File: src/rtl/jk_seq_pkg.sv
// Shared types and constants for the JK-based sequential-logic library.
// Holds the JK action encoding, a constant clog2 and the default counter geometry.
package jk_seq_pkg;

  typedef enum logic [1:0] {
    HOLD   = 2'b00,
    RESET  = 2'b01,
    SET    = 2'b10,
    TOGGLE = 2'b11
  } jk_action_t;

  localparam int DEFAULT_WIDTH   = 4;
  localparam int DEFAULT_MODULUS = 10;

  function automatic int clog2(input int value);
    int result;
    int rem;
    result = 0;
    rem    = value - 1;
    while (rem > 0) begin
      result++;
      rem = rem >> 1;
    end
    return result;
  endfunction

endpackage

File: src/rtl/jk_cell.sv
// One JK flip-flop bit with synchronous active-low reset.
// {j,k} = 00 hold, 01 clear, 10 set, 11 toggle.
module jk_cell
  import jk_seq_pkg::*;
(
  input  logic clk,
  input  logic reset,
  input  logic j,
  input  logic k,
  output logic q,
  output logic q_b
);

  jk_action_t action;
  logic       state_d;
  logic       state_q;

  always_comb begin
    action  = jk_action_t'({j, k});
    // NOTE: default first so every path assigns state_d and no latch is inferred.
    state_d = state_q;
    case (action)
      HOLD:   state_d = state_q;
      RESET:  state_d = 1'b0;
      SET:    state_d = 1'b1;
      TOGGLE: state_d = ~state_q;
    endcase
  end

  always_ff @(posedge clk) begin
    // NOTE: non-blocking so every flop samples pre-edge values regardless of block order.
    if (!reset) begin
      state_q <= 1'b0;
    end else begin
      state_q <= state_d;
    end
  end

  assign q   = state_q;
  assign q_b = ~state_q;

endmodule

File: src/rtl/jk_sync_counter.sv
// Synchronous modulo-MODULUS up/down counter built from WIDTH jk_cell bits.
// Parent computes the next count and derives each cell's j/k so the cells land on it.
module jk_sync_counter
  import jk_seq_pkg::*;
#(
  parameter int WIDTH   = DEFAULT_WIDTH,
  parameter int MODULUS = DEFAULT_MODULUS
) (
  input  logic             clk,
  input  logic             reset,
  input  logic             en,
  input  logic             up,
  input  logic             load,
  input  logic [WIDTH-1:0] d,
  output logic [WIDTH-1:0] q,
  output logic [WIDTH-1:0] q_b,
  output logic             tc,
  output logic             wrap
);

  if (WIDTH < 2 || WIDTH > 16) begin : g_bad_width
    $fatal(1, "jk_sync_counter: WIDTH out of range 2..16");
  end
  if (MODULUS < 2 || clog2(MODULUS) > WIDTH) begin : g_bad_modulus
    $fatal(1, "jk_sync_counter: MODULUS out of range 2..2**WIDTH");
  end

  // One extra bit keeps MODULUS = 2**WIDTH representable in the compare.
  localparam logic [WIDTH:0] MOD_X = (WIDTH + 1)'(MODULUS);
  localparam logic [WIDTH:0] MAX_X = (WIDTH + 1)'(MODULUS - 1);

  logic [WIDTH:0]   q_x;
  logic [WIDTH:0]   d_x;
  logic             at_max;
  logic             at_zero;
  logic [WIDTH-1:0] next_d;
  logic [WIDTH-1:0] j_vec;
  logic [WIDTH-1:0] k_vec;
  logic             wrap_d;
  logic             wrap_q;

  always_comb begin
    q_x     = {1'b0, q};
    d_x     = {1'b0, d};
    at_max  = (q_x == MAX_X);
    at_zero = (q_x == '0);
    next_d  = q;
    wrap_d  = 1'b0;
    if (!reset) begin
      next_d = '0;
    end else if (load) begin
      next_d = (d_x < MOD_X) ? d : MAX_X[WIDTH-1:0];
    end else if (en) begin
      if (up) begin
        if (at_max) begin
          next_d = '0;
          wrap_d = 1'b1;
        end else begin
          next_d = WIDTH'(q_x + 1'b1);
        end
      end else begin
        if (at_zero) begin
          next_d = MAX_X[WIDTH-1:0];
          wrap_d = 1'b1;
        end else begin
          next_d = WIDTH'(q_x - 1'b1);
        end
      end
    end
    // Drive only the bits that must change: set 0->1, clear 1->0, never both.
    j_vec = next_d & ~q;
    k_vec = ~next_d & q;
    tc    = reset & ~load & en & ((up & at_max) | (~up & at_zero));
  end

  for (genvar i = 0; i < WIDTH; i++) begin : g_bit
    jk_cell u_cell (
      .clk   (clk),
      .reset (reset),
      .j     (j_vec[i]),
      .k     (k_vec[i]),
      .q     (q[i]),
      .q_b   (q_b[i])
    );
  end

  always_ff @(posedge clk) begin
    if (!reset) begin
      wrap_q <= 1'b0;
    end else begin
      wrap_q <= wrap_d;
    end
  end

  assign wrap = wrap_q;

endmodule

File: config.mk
export PLATFORM = ihp-sg13g2
export DESIGN_NAME = jk_sync_counter
export DESIGN_NICKNAME = d
export VERILOG_FILES = /design/src/rtl/jk_seq_pkg.sv /design/src/rtl/jk_cell.sv /design/src/rtl/jk_sync_counter.sv
export SDC_FILE = /design/constraint.sdc
export NUM_CORES = 1
export LEC_CHECK = 0
export BUFFER_PORTS_ARGS = -buffer_cell sg13g2_buf_2
export CAP_MARGIN = 20
export CORE_AREA = 20 20 83 86
export DETAILED_ROUTE_END_ITERATION = 12
export DIE_AREA = 0 0 103 106
export HOLD_SLACK_MARGIN = 0.05
export PLACE_DENSITY_LB_ADDON = 0.1
export SETUP_SLACK_MARGIN = 0.2
export SYNTH_ARGS = -nofsm -noshare
export SYNTH_HDL_FRONTEND = slang
export SYNTH_SLANG_ARGS = --single-unit
export TNS_END_PERCENT = 10
File: constraint.sdc
create_clock -name clk -period 1.7 [get_ports clk]
set_input_delay 0.085 -clock clk [delete_from_list [all_inputs] [get_ports clk]]
set_output_delay 0.085 -clock clk [all_outputs]
set_load 0.02 [all_outputs]
==> metrics.cfg <==
[timing]
tns_ns = 0
setup_viol = 0
rsz0062_at_grt = false
finalClockSkew_ns = 0.00239
drv_slew = 0
tightestPinTransition_ns = 0.202
fin_crit_ns = 1.02
finalCritPeriodShare_pct = 59.9
timing_hold_violations_final = 0
fmax_mhz = 983
max_slew_margin_pct = 92.0
fanout_violations = 0

[critical_path]
worst-setup-path-type = reg2out
worstRegToRegCells = 4
arrival_ns = 0.93
start_kind = flop
path_max_fanout = 8
critPathCaptureType = output port
cp-startpoint = g_bit[0].u_cell.q$_SDFFE_PN0N_
crit-reg2reg-launch = g_bit[0].u_cell.q$_SDFFE_PN0N_
cp.required_ns = 1.62

[clocking]
cts-resized-gates = 0
cts_root_buf = buf_2
clock_latency_ns = 0.15
cts_setup_buffers = 0
clockBufferDepth = 2
clkSlewWorstSetupHoldPaths_ns = 0.04
numCtsBuffers = 3
hold_buffers = 0
cts_sinks = 5
cts_tree = done
cts_max_level = 1

[finish]
fill_cells = 283
area_delta_synth_final_pct = 22.4
nNetsFinal = 88
num_antenna_cells = 0
fin_area_um2 = 913
drive_gt1_share_pct = 30.8

[global_route]
grt_overflow_total = 0
grt.total_usage_pct = 2.57
grt_pass1_vias = 417
grt_max_degree = 9
grt_pass1_wl_um = 2790
antenna_found_initial = 0

[power]
total_power_w = 0.000314
ir_drop_v = 0.000736
p_leak_nw = 178
power.density_nw_per_um2 = 344

[synth]
syn-mean-instance-area_um2 = 12.4
synthDistinctLibCells = 22
ys_seq_area_share_pct = 32.9
netlist_area_um2 = 746
netlist_instances = 60
yosysWarnings = 1
ys_ff_latch = 5

[worst_hold_path]
min_path_cells = 3
min_from = d[0]
hp-class = in2reg

[die]
core_area_um2 = 3770
fp-row-count = 16
start_util_pct = 19.8
ios = 19
nWellTaps = 0
dieHeight_um = 106
dieArea_um2 = 10900
die_width_um = 103

[route]
vias_per_cell = 5.33
drc = 0
metal3_length_um = 832
wire_per_inst_um = 23.5
ant_nets = 0
first_pass_iters = 6
wl_um = 1830
drt_iter0_markers = 59
vias = 416
wl_metal4_um = 33
wl_metal2_um = 967

[placement]
hpwlAfterDp_um = 1550
finalWeightedCongestion = 0.490
placed_area_um2 = 880
io_buffers = 18

[status]
status = complete, no violations

[job]
drv_cap = 0

==> synth_stat cells <==
library cell | instances | area [µm²]
nand3_1 | 2 | 18.1
or2_2 | 1 | 10.9
a21oi_1 | 2 | 18.1
and2_2 | 1 | 10.9
a21o_1 | 2 | 25.4
dfrbpq_1 | 5 | 245
or2_1 | 2 | 18.1
a22oi_1 | 2 | 21.7
nand2_1 | 1 | 7.26
buf_1 | 8 | 58.1
nor2b_1 | 2 | 18.1
a221oi_1 | 2 | 29.0
nand4_1 | 2 | 21.8
nand3b_1 | 1 | 12.7
inv_2 | 1 | 7.26
nor2_1 | 7 | 50.8
xnor2_1 | 2 | 29.0
nor3_1 | 3 | 27.2
o21ai_1 | 7 | 63.5
tiehi | 1 | 7.26
mux2_1 | 1 | 18.1
inv_1 | 5 | 27.2
==> cells in the final DEF, fill, tap and decap left out <==
cell type,n
or2_1,2
xnor2_1,2
tiehi,5
a21oi_1,2
inv_1,6
o21ai_1,7
nand3b_1,1
buf_2,21
or2_2,1
dfrbpq_1,5
a22oi_1,2
a221oi_1,2
and2_2,1
a21o_1,2
nor2b_1,2
mux2_1,1
inv_2,1
nand4_1,2
nand2_1,1
nor3_1,3
nand3_1,2
nor2_1,7
==> worst max-delay path, cell delays in order, from the launching register on <==
cell and delay [ns]:
dfrbpq_1 0.24, or2_2 0.18, nor2_1 0.06, a21oi_1 0.06, nor3_1 0.12, buf_2 0.13
==> area by class of cell <==
type / count / area, µm² / area share, %
Clock buffer: 3 / 27.2 / 2.98
Clock inverter: 1 / 5.44 / 0.596
Inverter: 6 / 34.5 / 3.78
Multi-Input combinational cell: 40 / 401 / 43.9
Sequential cell: 5 / 245 / 26.8
Tie cell: 5 / 36.3 / 3.98
Timing Repair Buffer: 18 / 163 / 17.9
==> cells by family (layout without fill, tap and decap cells) <==
logic type | count (synthesis) | in the layout | synth area share, %
compound gates | 15 | 15 | 21.2
xor+xnor | 2 | 2 | 3.89
buf+inv | 14 | 28 | 12.4
flops | 5 | 5 | 32.9
mux | 1 | 1 | 2.43
other cells | 1 | 5 | 0.973
simple gates | 22 | 22 | 26.3
==> report_power, final <==
| group | internal (W) | switching (W) | total, W |
|---|---|---|---|
| combinational | 0.0000296 | 0.0000387 | 0.0000683 |
| clock | 0.0000364 | 0.0000325 | 0.0000691 |
| sequential | 0.000168 | 0.00000854 | 0.000177 |
| total | 0.000234 | 0.0000797 | 0.000314 |
==> final timing paths <==
check | slack, ns | to
worst max register to register | 0.79 | g_bit[3].u_cell.q$_SDFFE_PN0N_
worst min register to register | 0.41 | g_bit[2].u_cell.q$_SDFFE_PN0N_
worst min-delay path | 0.14 | g_bit[0].u_cell.q$_SDFFE_PN0N_
worst max-delay path | 0.68 | tc
==> stage by stage <==
step | cells | util, % | setup WS (ns) | hold WS [ns]
after global routing | 78 | 24.2 | 0.595 | 0.155
final | 78 | 24.2 | 0.682 | 0.142
after global placement | 74 | 23.3 | 0.830 | 0.295
after floorplan | 64 | - | 0.882 | 0.198
after detailed placement | 74 | 23.3 | 0.818 | 0.301
after CTS | 78 | 24.2 | 0.671 | 0.141
==> registers in the layout, summed over array words and instances, names as in the netlist <==
name            count
wrap                1
g_bit.u_cell.q      4
==> metal layers <==
| layer | global-route usage (%) | vias up | share of wire (%) |
|---|---|---|---|
| Metal5 | 0 | - | 0 |
| Metal2 | 6.85 | 172 | 53 |
| Metal1 | - | 234 | - |
| Metal4 | 0 | 0 | 1.8 |
| Metal3 | 3.88 | 10 | 45 |
No activity file was read; power rests on OpenSTA's default activity.
